`src/rtl/phrase_sequencer.sv`:
```
// Phrase ROM playback controller: walks phrases, steps notes on a tick-based duration counter.
// Optional looping playback is enabled by defining PHRASE_SEQ_LOOP_EN.
module phrase_sequencer #(
    parameter int unsigned TICK_DIV    = 1500,
    parameter int unsigned LAST_PHRASE = 6
) (
    input  logic        clk,
    input  logic        rst_n,
    input  logic        start,
    input  logic        stop,
    output logic [3:0]  phrase_addr,
    input  logic [31:0] db_entry,
    input  logic [7:0]  length_entry,
    input  logic [2:0]  n_note,
    output logic [3:0]  note_code,
    output logic        gate,
    output logic        note_strobe,
    output logic [3:0]  phrase_idx,
    output logic        busy,
    output logic        done
);

`ifdef PHRASE_SEQ_LOOP_EN
    localparam bit LoopEn = 1'b1;
`else
    localparam bit LoopEn = 1'b0;
`endif

    localparam int unsigned CntW = (TICK_DIV > 1) ? $clog2(2 * TICK_DIV) : 1;
    localparam logic [CntW-1:0] ShortLast = CntW'(TICK_DIV - 1);
    localparam logic [CntW-1:0] LongLast  = CntW'(2 * TICK_DIV - 1);
    localparam logic [3:0]      LastAddr  = 4'(LAST_PHRASE);
    localparam logic [3:0]      RestCode  = 4'd7;

    typedef enum logic [1:0] {StIdle, StLoad, StPlay, StDone} state_e;

    state_e          state_q;
    logic [3:0]      phrase_addr_q;
    logic [3:0]      phrase_idx_q;
    logic [31:0]     db_q;
    logic [7:0]      len_q;
    logic [2:0]      nn_q;
    logic [2:0]      ptr_q;
    logic [CntW-1:0] cnt_q;
    logic [3:0]      note_code_q;
    logic            gate_q;
    logic            strobe_q;
    logic            busy_q;
    logic            done_q;

    logic [CntW-1:0] cnt_last;
    logic            note_end;
    logic            phrase_end;
    logic [2:0]      nxt_ptr;
    logic [3:0]      nxt_code;
    logic [3:0]      rom_code;
    logic [3:0]      addr_inc;

    // Note 0 sits in the top nibble / top length bit, so index with the inverted pointer.
    always_comb begin
        cnt_last   = len_q[~ptr_q] ? LongLast : ShortLast;
        note_end   = (cnt_q == cnt_last);
        phrase_end = (ptr_q == nn_q);
        nxt_ptr    = ptr_q + 3'd1;
        nxt_code   = db_q[{~nxt_ptr, 2'b00} +: 4];
        rom_code   = db_entry[31:28];
        if (LoopEn && (phrase_addr_q == LastAddr)) begin
            addr_inc = 4'd0;
        end else begin
            addr_inc = phrase_addr_q + 4'd1;
        end
    end

    always_ff @(posedge clk or negedge rst_n) begin
        if (!rst_n) begin
            state_q       <= StIdle;
            phrase_addr_q <= 4'd0;
            phrase_idx_q  <= 4'd0;
            db_q          <= 32'd0;
            len_q         <= 8'd0;
            nn_q          <= 3'd0;
            ptr_q         <= 3'd0;
            cnt_q         <= '0;
            note_code_q   <= 4'd0;
            gate_q        <= 1'b0;
            strobe_q      <= 1'b0;
            busy_q        <= 1'b0;
            done_q        <= 1'b0;
        end else if (stop) begin
            state_q       <= StIdle;
            phrase_addr_q <= 4'd0;
            phrase_idx_q  <= 4'd0;
            ptr_q         <= 3'd0;
            cnt_q         <= '0;
            note_code_q   <= 4'd0;
            gate_q        <= 1'b0;
            strobe_q      <= 1'b0;
            busy_q        <= 1'b0;
            done_q        <= 1'b0;
        end else begin
            unique case (state_q)
                StIdle, StDone: begin
                    if (start) begin
                        state_q       <= StLoad;
                        phrase_addr_q <= 4'd0;
                        busy_q        <= 1'b1;
                        done_q        <= 1'b0;
                    end
                end
                StLoad: begin
                    db_q          <= db_entry;
                    len_q         <= length_entry;
                    nn_q          <= n_note;
                    ptr_q         <= 3'd0;
                    cnt_q         <= '0;
                    phrase_idx_q  <= phrase_addr_q;
                    phrase_addr_q <= addr_inc;
                    note_code_q   <= rom_code;
                    gate_q        <= (rom_code != RestCode);
                    strobe_q      <= 1'b1;
                    state_q       <= StPlay;
                end
                StPlay: begin
                    strobe_q <= 1'b0;
                    if (!note_end) begin
                        cnt_q <= cnt_q + 1'b1;
                    end else if (!phrase_end) begin
                        ptr_q       <= nxt_ptr;
                        cnt_q       <= '0;
                        note_code_q <= nxt_code;
                        gate_q      <= (nxt_code != RestCode);
                        strobe_q    <= 1'b1;
                    end else if (LoopEn || (phrase_idx_q < LastAddr)) begin
                        // Seamless phrase change: ROM already shows the next entry.
                        db_q          <= db_entry;
                        len_q         <= length_entry;
                        nn_q          <= n_note;
                        ptr_q         <= 3'd0;
                        cnt_q         <= '0;
                        phrase_idx_q  <= phrase_addr_q;
                        phrase_addr_q <= addr_inc;
                        note_code_q   <= rom_code;
                        gate_q        <= (rom_code != RestCode);
                        strobe_q      <= 1'b1;
                    end else begin
                        state_q     <= StDone;
                        ptr_q       <= 3'd0;
                        cnt_q       <= '0;
                        note_code_q <= 4'd0;
                        gate_q      <= 1'b0;
                        busy_q      <= 1'b0;
                        done_q      <= 1'b1;
                    end
                end
                default: state_q <= StIdle;
            endcase
        end
    end

    assign phrase_addr = phrase_addr_q;
    assign phrase_idx  = phrase_idx_q;
    assign note_code   = note_code_q;
    assign gate        = gate_q;
    assign note_strobe = strobe_q;
    assign busy        = busy_q;
    assign done        = done_q;

endmodule
```
`config.mk`:
```
export PLATFORM = asap7
export DESIGN_NAME = phrase_sequencer
export DESIGN_NICKNAME = d
export VERILOG_FILES = /design/src/rtl/phrase_sequencer.sv
export SDC_FILE = /design/constraint.sdc
export NUM_CORES = 1
export LEC_CHECK = 0
export BUFFER_PORTS_ARGS = -buffer_cell BUFx2_ASAP7_75t_R
export CORE_MARGIN = 3
export CORE_UTILIZATION = 36
export CORNER = BC
export CTS_CLUSTER_SIZE = 16
export DETAILED_ROUTE_END_ITERATION = 6
export HOLD_SLACK_MARGIN = 3.0
export PLACE_DENSITY = 0.64
export SLEW_MARGIN = 30
export SYNTH_ARGS = -nofsm -noshare
export SYNTH_HDL_FRONTEND = slang
export SYNTH_SLANG_ARGS = --single-unit
```
`constraint.sdc`:
```
# times in ps, capacitances in fF
create_clock -name clk -period 230 [get_ports clk]
set_input_delay 46 -clock clk [delete_from_list [all_inputs] [get_ports clk]]
set_output_delay 46 -clock clk [all_outputs]
set_load 3 [all_outputs]
```
==> metrics.txt, run 1 <==
# TYPE chip_impl_metric gauge
chip_impl_metric{name="yosys_warnings",unit=""} 1
chip_impl_metric{name="layout.nets",unit=""} 669
chip_impl_metric{name="total_power_divided_by_cell_area",unit="mW/mm²"} 23800
chip_impl_metric{name="cellInternalPower",unit="W"} 0.00125
chip_impl_info{name="yosysTopAreaCell",value="DFFASRHQNx1_ASAP7_75t_R"} 1
chip_impl_metric{name="clock_sinks",unit=""} 76
chip_impl_metric{name="detailroute.wirelength.m4",unit="µm"} 200
chip_impl_metric{name="asyncSetResetFlopFracSynth",unit=""} 1.00
chip_impl_metric{name="num_rows",unit=""} 47
chip_impl_metric{name="required",unit="ps"} 265
chip_impl_metric{name="timing.final.setup_violations",unit=""} 72
chip_impl_metric{name="routability_driven_placement_congestion_ratio",unit=""} 0.569
chip_impl_metric{name="arrival",unit="ps"} 284
chip_impl_metric{name="boundaryPins",unit=""} 63
chip_impl_metric{name="syn_to_layout_area_delta",unit="%"} 26.2
chip_impl_metric{name="synthesized_flop_and_latch_total",unit=""} 76
chip_impl_metric{name="route.detailed.vias_per_inst",unit=""} 6.48
chip_impl_info{name="violations",value="setup timing"} 1
chip_impl_metric{name="dp.cells",unit=""} 698
chip_impl_metric{name="first_global_vias",unit=""} 4323
chip_impl_metric{name="reg2reg_slack",unit="ps"} -20
chip_impl_metric{name="post_detailed_route_wirelength_per_cell",unit="µm"} 2.05
chip_impl_metric{name="static-leakage-power",unit="nW"} 40.6
chip_impl_metric{name="design.die.area",unit="µm²"} 366
chip_impl_metric{name="clk_pin_slew_worst_paths",unit="ps"} 18
chip_impl_metric{name="m2_length",unit="µm"} 586
chip_impl_metric{name="dr.pass1.iters",unit=""} 4
chip_impl_metric{name="design_power_total",unit="W"} 0.00186
chip_impl_metric{name="dr_total_vias",unit=""} 4669
chip_impl_metric{name="synth_area",unit="µm²"} 62.1
chip_impl_metric{name="max_fclk",unit="MHz"} 4010
chip_impl_metric{name="clockPowerShare",unit=""} 0.210
chip_impl_metric{name="filler_cell_count",unit=""} 873
chip_impl_metric{name="clock_latency",unit="ps"} 48
chip_impl_metric{name="drt_initial_violations",unit=""} 189
chip_impl_info{name="setup.worst_path.end_class",value="flip-flop"} 1
chip_impl_metric{name="drc_errors_left",unit=""} 0
chip_impl_info{name="critical_path.endpoint",value="db_q[21]$_DFFE_PN0P_"} 1
chip_impl_info{name="synth.area.top_cells",value="DFFASRHQNx1_ASAP7_75t_R 46%, OR3x1_ASAP7_75t_R 8.6%, OA21x2_ASAP7_75t_R 8.4%"} 1
chip_impl_info{name="critPathKind",value="flip-flop to flip-flop"} 1
chip_impl_metric{name="cts.path.max_buffers",unit=""} 2
chip_impl_metric{name="grt_max_degree",unit=""} 41
chip_impl_metric{name="seq_area_frac_synth",unit=""} 0.464
chip_impl_metric{name="timing.final.crit_period",unit="ps"} 250
chip_impl_metric{name="io_buffer_count",unit=""} 62
chip_impl_info{name="r2r_end",value="db_q[21]$_DFFE_PN0P_"} 1
chip_impl_info{name="holdCritPathClass",value="primary input to asynchronous set/reset pin"} 1
chip_impl_info{name="kind_of_start_point_of_the_critical_path",value="flip-flop"} 1
chip_impl_metric{name="n_antenna_cell",unit=""} 0
chip_impl_metric{name="final_cells",unit=""} 721
chip_impl_metric{name="drtAntennaViolNets",unit=""} 0
chip_impl_metric{name="yosysUniqueCellTypes",unit=""} 40
chip_impl_metric{name="power.net_switching",unit="W"} 0.000619
chip_impl_metric{name="synth.avg_cell_area",unit="µm²"} 0.140
chip_impl_metric{name="wl_m3",unit="µm"} 637
chip_impl_metric{name="dpl_cell_area",unit="µm²"} 75.1
chip_impl_metric{name="detailed_place_hpwl",unit="µm"} 1170
chip_impl_metric{name="p_sw_frac",unit=""} 0.332
chip_impl_metric{name="area.sequential",unit="µm²"} 28.8
chip_impl_metric{name="drt_wl_total",unit="µm"} 1480
chip_impl_metric{name="share_of_final_layout_standard_cells_stronger_than_drive_strength_1",unit=""} 0.373
chip_impl_metric{name="layout.cell_area.non_filler",unit="µm²"} 78.4
chip_impl_metric{name="tns",unit="ps"} -993
chip_impl_metric{name="finalWorstSetupSlack",unit="ps"} -19.6
chip_impl_metric{name="wire_length_of_the_first_global_routing_pass",unit="µm"} 2300
chip_impl_metric{name="syn-instance-count",unit=""} 442
chip_impl_info{name="cts.root.buffer_cell",value="BUFx4_ASAP7_75t_R"} 1
chip_impl_metric{name="report.final.slew_viol_count",unit=""} 0
chip_impl_metric{name="share_comb_of_total_power",unit=""} 0.384
chip_impl_info{name="rsz0062_at_grt",value="true"} 1
chip_impl_metric{name="starting_density",unit=""} 0.374
chip_impl_metric{name="grt-ovfl-total",unit=""} 0
chip_impl_metric{name="layout_worst_path_cycle_share",unit=""} 1.09
chip_impl_info{name="status",value="finished with violations"} 1
chip_impl_info{name="r2r_start",value="ptr_q[0]$_DFFE_PN0P_"} 1
chip_impl_metric{name="peakVddDrop",unit="V"} 0.00540
chip_impl_metric{name="timing.max_slew.rel_slack",unit=""} 0.666
chip_impl_metric{name="cts_buffers",unit=""} 9
chip_impl_metric{name="placeableCoreArea",unit="µm²"} 166
chip_impl_metric{name="grtUsageTotal",unit=""} 0.0490
chip_impl_metric{name="r2r.worst_path.cells",unit=""} 9
chip_impl_info{name="critical_path.startpoint",value="ptr_q[0]$_DFFE_PN0P_"} 1
chip_impl_metric{name="skew_final",unit="ps"} 3.81
chip_impl_metric{name="yosysTopAreaCellShare",unit=""} 0.464
chip_impl_info{name="synth_flop_cell",value="DFFASRHQNx1_ASAP7_75t_R"} 1
chip_impl_metric{name="max_cap_viol_count",unit=""} 0
chip_impl_metric{name="hold_buf_count_cts",unit=""} 0
chip_impl_metric{name="die_w",unit="µm"} 19.1
chip_impl_metric{name="cts_max_level",unit=""} 3
chip_impl_metric{name="die_h",unit="µm"} 19.1
chip_impl_metric{name="share_seq_of_total_power",unit=""} 0.406
chip_impl_metric{name="place_worst_setup_slack",unit="ps"} -19.8
chip_impl_metric{name="path_max_fanout",unit=""} 18
chip_impl_info{name="cts_tree",value="built"} 1
chip_impl_metric{name="timing_hold_violations_final",unit=""} 0
chip_impl_metric{name="multiInputGateArea",unit="µm²"} 27.8
chip_impl_metric{name="transition_at_the_pin_with_the_smallest_max_transition_slack",unit="ps"} 107
logic make-up after synthesis:
| kind of cell | share of synthesized area |
|---|---|
| XOR/XNOR | 0.0233 |
| buffers and inverters | 0.0930 |
| other | 0.000705 |
| flip-flops | 0.464 |
| AND/OR/NAND/NOR | 0.200 |
| AO/OA/AOI/OAI | 0.219 |
synthesized netlist by cell type, types with 4 or more instances:
cell type                count
OR2x2_ASAP7_75t_R            6
OA211x2_ASAP7_75t_R          9
BUFx6f_ASAP7_75t_R           4
AO21x1_ASAP7_75t_R          17
OA21x2_ASAP7_75t_R          51
AND4x1_ASAP7_75t_R           4
AOI21x1_ASAP7_75t_R          6
AO32x1_ASAP7_75t_R          10
NOR2x1_ASAP7_75t_R           9
BUFx2_ASAP7_75t_R           10
DFFASRHQNx1_ASAP7_75t_R     76
INVx1_ASAP7_75t_R           74
OAI21x1_ASAP7_75t_R         11
NAND2x1_ASAP7_75t_R         16
XNOR2x2_ASAP7_75t_R          7
OR4x1_ASAP7_75t_R            8
AND3x1_ASAP7_75t_R          16
AND2x2_ASAP7_75t_R           9
OR3x1_ASAP7_75t_R           61
BUFx3_ASAP7_75t_R            9
power groups by stage:
stage / sequential [W] / combinational, W / clock, W
finish: 0.000757 / 0.000715 / 0.000392
CTS: 0.000757 / 0.000711 / 0.000396
global route: 0.000765 / 0.000752 / 0.000411
detailed placement: 0.000767 / 0.000688 / 0
global placement: 0.000768 / 0.000680 / 0
floorplan: 0.000747 / 0.000587 / 0
flip-flops by register name (all words and copies together), names as in the netlist:
| name | flops |
|---|---|
| note_strobe | 1 |
| done | 1 |
| gate | 1 |
| phrase_idx | 4 |
| nn_q | 3 |
| phrase_addr | 4 |
| ptr_q | 3 |
| cnt_q | 12 |
| note_code | 4 |
| busy | 1 |
| len_q | 8 |
| db_q | 32 |
| state_q | 2 |
critical path, cell delays in order (launching register included):
cell	delay, ps
DFFASRHQNx1_ASAP7_75t_R	55
BUFx6f_ASAP7_75t_R	21
NAND2x2_ASAP7_75t_R	8
OA21x2_ASAP7_75t_R	17
AOI211x1_ASAP7_75t_R	20
OR3x2_ASAP7_75t_R	33
AO31x2_ASAP7_75t_R	21
NOR2x2_ASAP7_75t_R	17
BUFx6f_ASAP7_75t_R	21
OA21x2_ASAP7_75t_R	19
area by class of cell:
| class | instances | area share |
|---|---|---|
| well taps | 94 | 0.0350 |
| repair buffers | 119 | 0.129 |
| multi-input cells | 265 | 0.355 |
| clock inverters | 3 | 0.00614 |
| clock buffers | 13 | 0.0229 |
| flip-flops and latches | 76 | 0.368 |
| tie cells | 76 | 0.0424 |
| inverters | 75 | 0.0422 |
per-layer routing:
metal  global-route usage  part of all wire  vias to the layer above
M4                 0.0288              0.14                       29
M1                      -                 -                     1794
M7                      0                 0                        -
M6                      0                 0                        0
M3                 0.0833              0.43                      267
M5                 0.0164             0.035                        0
M2                  0.113              0.40                     2579
metrics by stage:
stage / hold WS [ps] / utilization
floorplan: 29.1 / -
global placement: 38.6 / 0.453
detailed placement: 38.6 / 0.453
CTS: 9.66 / 0.471
global route: 9.36 / 0.473
finish: 10.4 / 0.473
how the worst min path moves through the flow:
stage / start / endpoint / slack (ps)
floorplan: rst_n / busy$_DFFE_PN0P_ / 29
global placement: phrase_idx[0]$_DFFE_PN0P_ / phrase_idx[0]$_DFFE_PN0P_ / 39
detailed placement: phrase_idx[0]$_DFFE_PN0P_ / phrase_idx[0]$_DFFE_PN0P_ / 39
CTS: start / busy$_DFFE_PN0P_ / 10
global route: rst_n / phrase_addr[1]$_DFFE_PN0P_ / 9
finish: rst_n / phrase_addr[1]$_DFFE_PN0P_ / 10
layout by cell type, fill, tap and decap left out, types with 6 or more instances in the layout:
cell                     count
DFFASRHQNx1_ASAP7_75t_R     76
TIEHIx1_ASAP7_75t_R         76
INVx1_ASAP7_75t_R           73
BUFx2_ASAP7_75t_R           62
OR3x1_ASAP7_75t_R           60
OA21x2_ASAP7_75t_R          51
BUFx3_ASAP7_75t_R           46
AO21x1_ASAP7_75t_R          17
AND3x1_ASAP7_75t_R          16
NAND2x1_ASAP7_75t_R         15
OAI21x1_ASAP7_75t_R         11
AO32x1_ASAP7_75t_R          10
BUFx6f_ASAP7_75t_R          10
OA211x2_ASAP7_75t_R          9
AND2x2_ASAP7_75t_R           9
BUFx4_ASAP7_75t_R            9
OR4x1_ASAP7_75t_R            8
XNOR2x2_ASAP7_75t_R          7
NOR2x1_ASAP7_75t_R           7
OR2x2_ASAP7_75t_R            6
AOI21x1_ASAP7_75t_R          6
timing repair:
action	in CTS	in global routing
setup buffers	5	1
cloned	0	1
gates resized for setup	7	2
pin swaps	9	7
setup endpoints to repair	70	74
Note: power is estimated with default switching activity, not from simulation.
==> run 2: changes to the inputs <==
--- a/config.mk
+++ b/config.mk
@@ -11,8 +11,10 @@
 export CORNER = BC
 export CTS_CLUSTER_SIZE = 16
 export DETAILED_ROUTE_END_ITERATION = 6
+export GPL_TIMING_DRIVEN = 0
 export HOLD_SLACK_MARGIN = 3.0
 export PLACE_DENSITY = 0.64
+export SKIP_CTS_REPAIR_TIMING = 1
 export SLEW_MARGIN = 30
 export SYNTH_ARGS = -nofsm -noshare
 export SYNTH_HDL_FRONTEND = slang
==> constraint.sdc (replaced) <==
# times in ps, capacitances in fF
create_clock -name clk -period 220 [get_ports clk]
set_input_delay 44 -clock clk [delete_from_list [all_inputs] [get_ports clk]]
set_output_delay 44 -clock clk [all_outputs]
set_load 3 [all_outputs]
==> metrics.txt, run 2 (same netlist as run 1, synthesis figures left out) <==
# TYPE chip_impl_metric gauge
chip_impl_metric{name="total_power_divided_by_cell_area",unit="mW/mm²"} 24700
chip_impl_metric{name="detailroute.wirelength.m4",unit="µm"} 207
chip_impl_info{name="critPathKind",value="flip-flop to flip-flop"} 1
chip_impl_info{name="kind_of_start_point_of_the_critical_path",value="flip-flop"} 1
chip_impl_metric{name="r2r.worst_path.cells",unit=""} 8
chip_impl_metric{name="syn_to_layout_area_delta",unit="%"} 28.7
chip_impl_metric{name="filler_cell_count",unit=""} 893
chip_impl_metric{name="peakVddDrop",unit="V"} 0.00588
chip_impl_metric{name="transition_at_the_pin_with_the_smallest_max_transition_slack",unit="ps"} 85.2
chip_impl_info{name="rsz0062_at_grt",value="true"} 1
chip_impl_info{name="holdCritPathClass",value="primary input to flip-flop"} 1
chip_impl_metric{name="boundaryPins",unit=""} 63
chip_impl_metric{name="detailed_place_hpwl",unit="µm"} 1140
chip_impl_info{name="violations",value="setup timing"} 1
chip_impl_metric{name="die_w",unit="µm"} 19.1
chip_impl_metric{name="largest_register_ff_count",unit=""} 32
chip_impl_metric{name="cts_max_level",unit=""} 3
chip_impl_metric{name="m2_length",unit="µm"} 599
chip_impl_metric{name="starting_density",unit=""} 0.374
chip_impl_metric{name="drc_errors_left",unit=""} 0
chip_impl_info{name="top_register",value="db_q"} 1
chip_impl_metric{name="required",unit="ps"} 256
chip_impl_metric{name="arrival",unit="ps"} 299
chip_impl_metric{name="grt_max_degree",unit=""} 31
chip_impl_metric{name="placeableCoreArea",unit="µm²"} 166
chip_impl_metric{name="n_antenna_cell",unit=""} 0
chip_impl_info{name="biggestRegsByFlops",value="db_q: 32 flops, cnt_q: 12 flops, len_q: 8 flops"} 1
chip_impl_metric{name="dr_total_vias",unit=""} 4796
chip_impl_metric{name="post_detailed_route_wirelength_per_cell",unit="µm"} 2.11
chip_impl_metric{name="skew_final",unit="ps"} 3.57
chip_impl_metric{name="clk_pin_slew_worst_paths",unit="ps"} 19
chip_impl_metric{name="max_cap_viol_count",unit=""} 0
chip_impl_metric{name="critical_path.n_buffers_inverters",unit=""} 2
chip_impl_info{name="setup.worst_path.end_class",value="flip-flop"} 1
chip_impl_metric{name="route.detailed.vias_per_inst",unit=""} 6.64
chip_impl_metric{name="max_fclk",unit="MHz"} 3790
chip_impl_info{name="status",value="finished with violations"} 1
chip_impl_info{name="timing.critical_path.mode_cell",value="OR5x1_ASAP7_75t_R"} 1
chip_impl_metric{name="grt-ovfl-total",unit=""} 0
chip_impl_metric{name="path_depth",unit=""} 8
chip_impl_metric{name="timing.max_slew.rel_slack",unit=""} 0.734
chip_impl_metric{name="share_of_final_layout_standard_cells_stronger_than_drive_strength_1",unit=""} 0.377
chip_impl_info{name="cpMaxStageDelayCell",value="DFFASRHQNx1_ASAP7_75t_R"} 1
chip_impl_metric{name="drt_wl_total",unit="µm"} 1520
chip_impl_metric{name="num_rows",unit=""} 47
chip_impl_metric{name="first_global_vias",unit=""} 4147
chip_impl_info{name="cts_tree",value="built"} 1
chip_impl_metric{name="static-leakage-power",unit="nW"} 41.7
chip_impl_metric{name="drtAntennaViolNets",unit=""} 0
chip_impl_info{name="cts.root.buffer_cell",value="BUFx4_ASAP7_75t_R"} 1
chip_impl_metric{name="timing_hold_violations_final",unit=""} 0
chip_impl_metric{name="cts_buffers",unit=""} 9
chip_impl_metric{name="worst_hold_path.num_cells",unit=""} 2
chip_impl_metric{name="die_h",unit="µm"} 19.1
chip_impl_metric{name="drt_initial_violations",unit=""} 58
chip_impl_metric{name="finalHoldWorstSlack",unit="ps"} 9.29
chip_impl_metric{name="design.die.area",unit="µm²"} 366
chip_impl_info{name="worst_path_dominant_cell_family",value="simple AND/OR/NAND/NOR gates"} 1
chip_impl_metric{name="report.final.slew_viol_count",unit=""} 0
chip_impl_metric{name="path_max_fanout",unit=""} 6
chip_impl_metric{name="wl_m3",unit="µm"} 645
chip_impl_metric{name="critical_path.max_stage_delay",unit="ps"} 55
chip_impl_metric{name="layout.nets",unit=""} 670
chip_impl_metric{name="clock_sinks",unit=""} 76
chip_impl_metric{name="reg2reg_slack",unit="ps"} -44
chip_impl_metric{name="cts.path.max_buffers",unit=""} 2
chip_impl_metric{name="layout_worst_path_cycle_share",unit=""} 1.20
chip_impl_metric{name="timing.final.setup_violations",unit=""} 71
chip_impl_metric{name="finalWorstSetupSlack",unit="ps"} -43.7
chip_impl_metric{name="final_core_utilization",unit=""} 0.482
chip_impl_metric{name="grtUsageTotal",unit=""} 0.0475
chip_impl_metric{name="routability_driven_placement_congestion_ratio",unit=""} 0.573
chip_impl_metric{name="tns",unit="ps"} -2410
chip_impl_info{name="mostFrequentLayoutCells",value="76 x DFFASRHQNx1_ASAP7_75t_R, 76 x TIEHIx1_ASAP7_75t_R, 74 x BUFx2_ASAP7_75t_R"} 1
chip_impl_metric{name="clock_latency",unit="ps"} 49
chip_impl_info{name="critical_path.cell_chain",value="OR5x1, OR5x1, OR3x2, AO32x1, BUFx6f, BUFx12f, OR4x1, OAI21x1"} 1
chip_impl_metric{name="wire_length_of_the_first_global_routing_pass",unit="µm"} 2210
chip_impl_metric{name="io_buffer_count",unit=""} 62
chip_impl_metric{name="timing.final.crit_period",unit="ps"} 264
chip_impl_metric{name="dr.pass1.iters",unit=""} 3
==> run 2: changes by cell type in the layout (fill, tap and decap cells not counted), sizes merged <==
cell	change
INV	+4
NOR2	+1
CKINVDC	-1
BUF	-3
==> run 2: final timing paths <==
kind,from,endpoint
setup / recovery,cnt_q[0]$_DFFE_PN0P_,phrase_idx[0]$_DFFE_PN0P_
hold / removal,start,busy$_DFFE_PN0P_
setup reg to reg,cnt_q[0]$_DFFE_PN0P_,phrase_idx[0]$_DFFE_PN0P_
hold reg to reg,phrase_idx[0]$_DFFE_PN0P_,phrase_idx[0]$_DFFE_PN0P_
max in group asynchronous,rst_n,len_q[5]$_DFFE_PN0P_
min in group asynchronous,rst_n,phrase_addr[0]$_DFFE_PN0P_
==> run 2: area by class of cell <==
cell class,instances,area [µm²],share of cell area
clock buffer,10,1.15,0.0144
tap,94,2.74,0.0343
tie,76,3.32,0.0416
buffer,25,3.50,0.0438
multi-input combinational,266,28.0,0.351
timing repair buffer,94,8.46,0.106
clock inverter,6,0.554,0.00694
sequential,76,28.8,0.361
inverter,75,3.31,0.0414
==> run 2: where the power goes <==
part / internal [W] / leakage (nW) / switching, W / total, W
logic: 0.000456 / 31.7 / 0.000375 / 0.000831
clock network: 0.000148 / 1.34 / 0.000206 / 0.000353
registers: 0.000688 / 8.70 / 0.0000999 / 0.000788
total: 0.00129 / 41.7 / 0.000680 / 0.00197
==> run 2: per-layer routing <==
metal,global-route usage,part of all wire,vias to the layer above
M3,0.0805,0.42,279
M7,0,0,-
M4,0.0233,0.14,43
M6,0,0,0
M1,-,-,1798
M5,0.0223,0.047,0
M2,0.109,0.39,2676
==> run 2: per-stage QoR <==
stage | area [µm²] | worst slack, ps | total power (W) | instances
finish | 79.9 | -43.7 | 0.00197 | 722
global route | 79.9 | -49.6 | 0.00204 | 722
CTS | 75.5 | -49.9 | 0.00188 | 691
detailed placement | 73.8 | -45.5 | 0.00153 | 675
global placement | 73.2 | -45.7 | 0.00152 | 673
floorplan | 65.9 | -34.9 | 0.00140 | 517
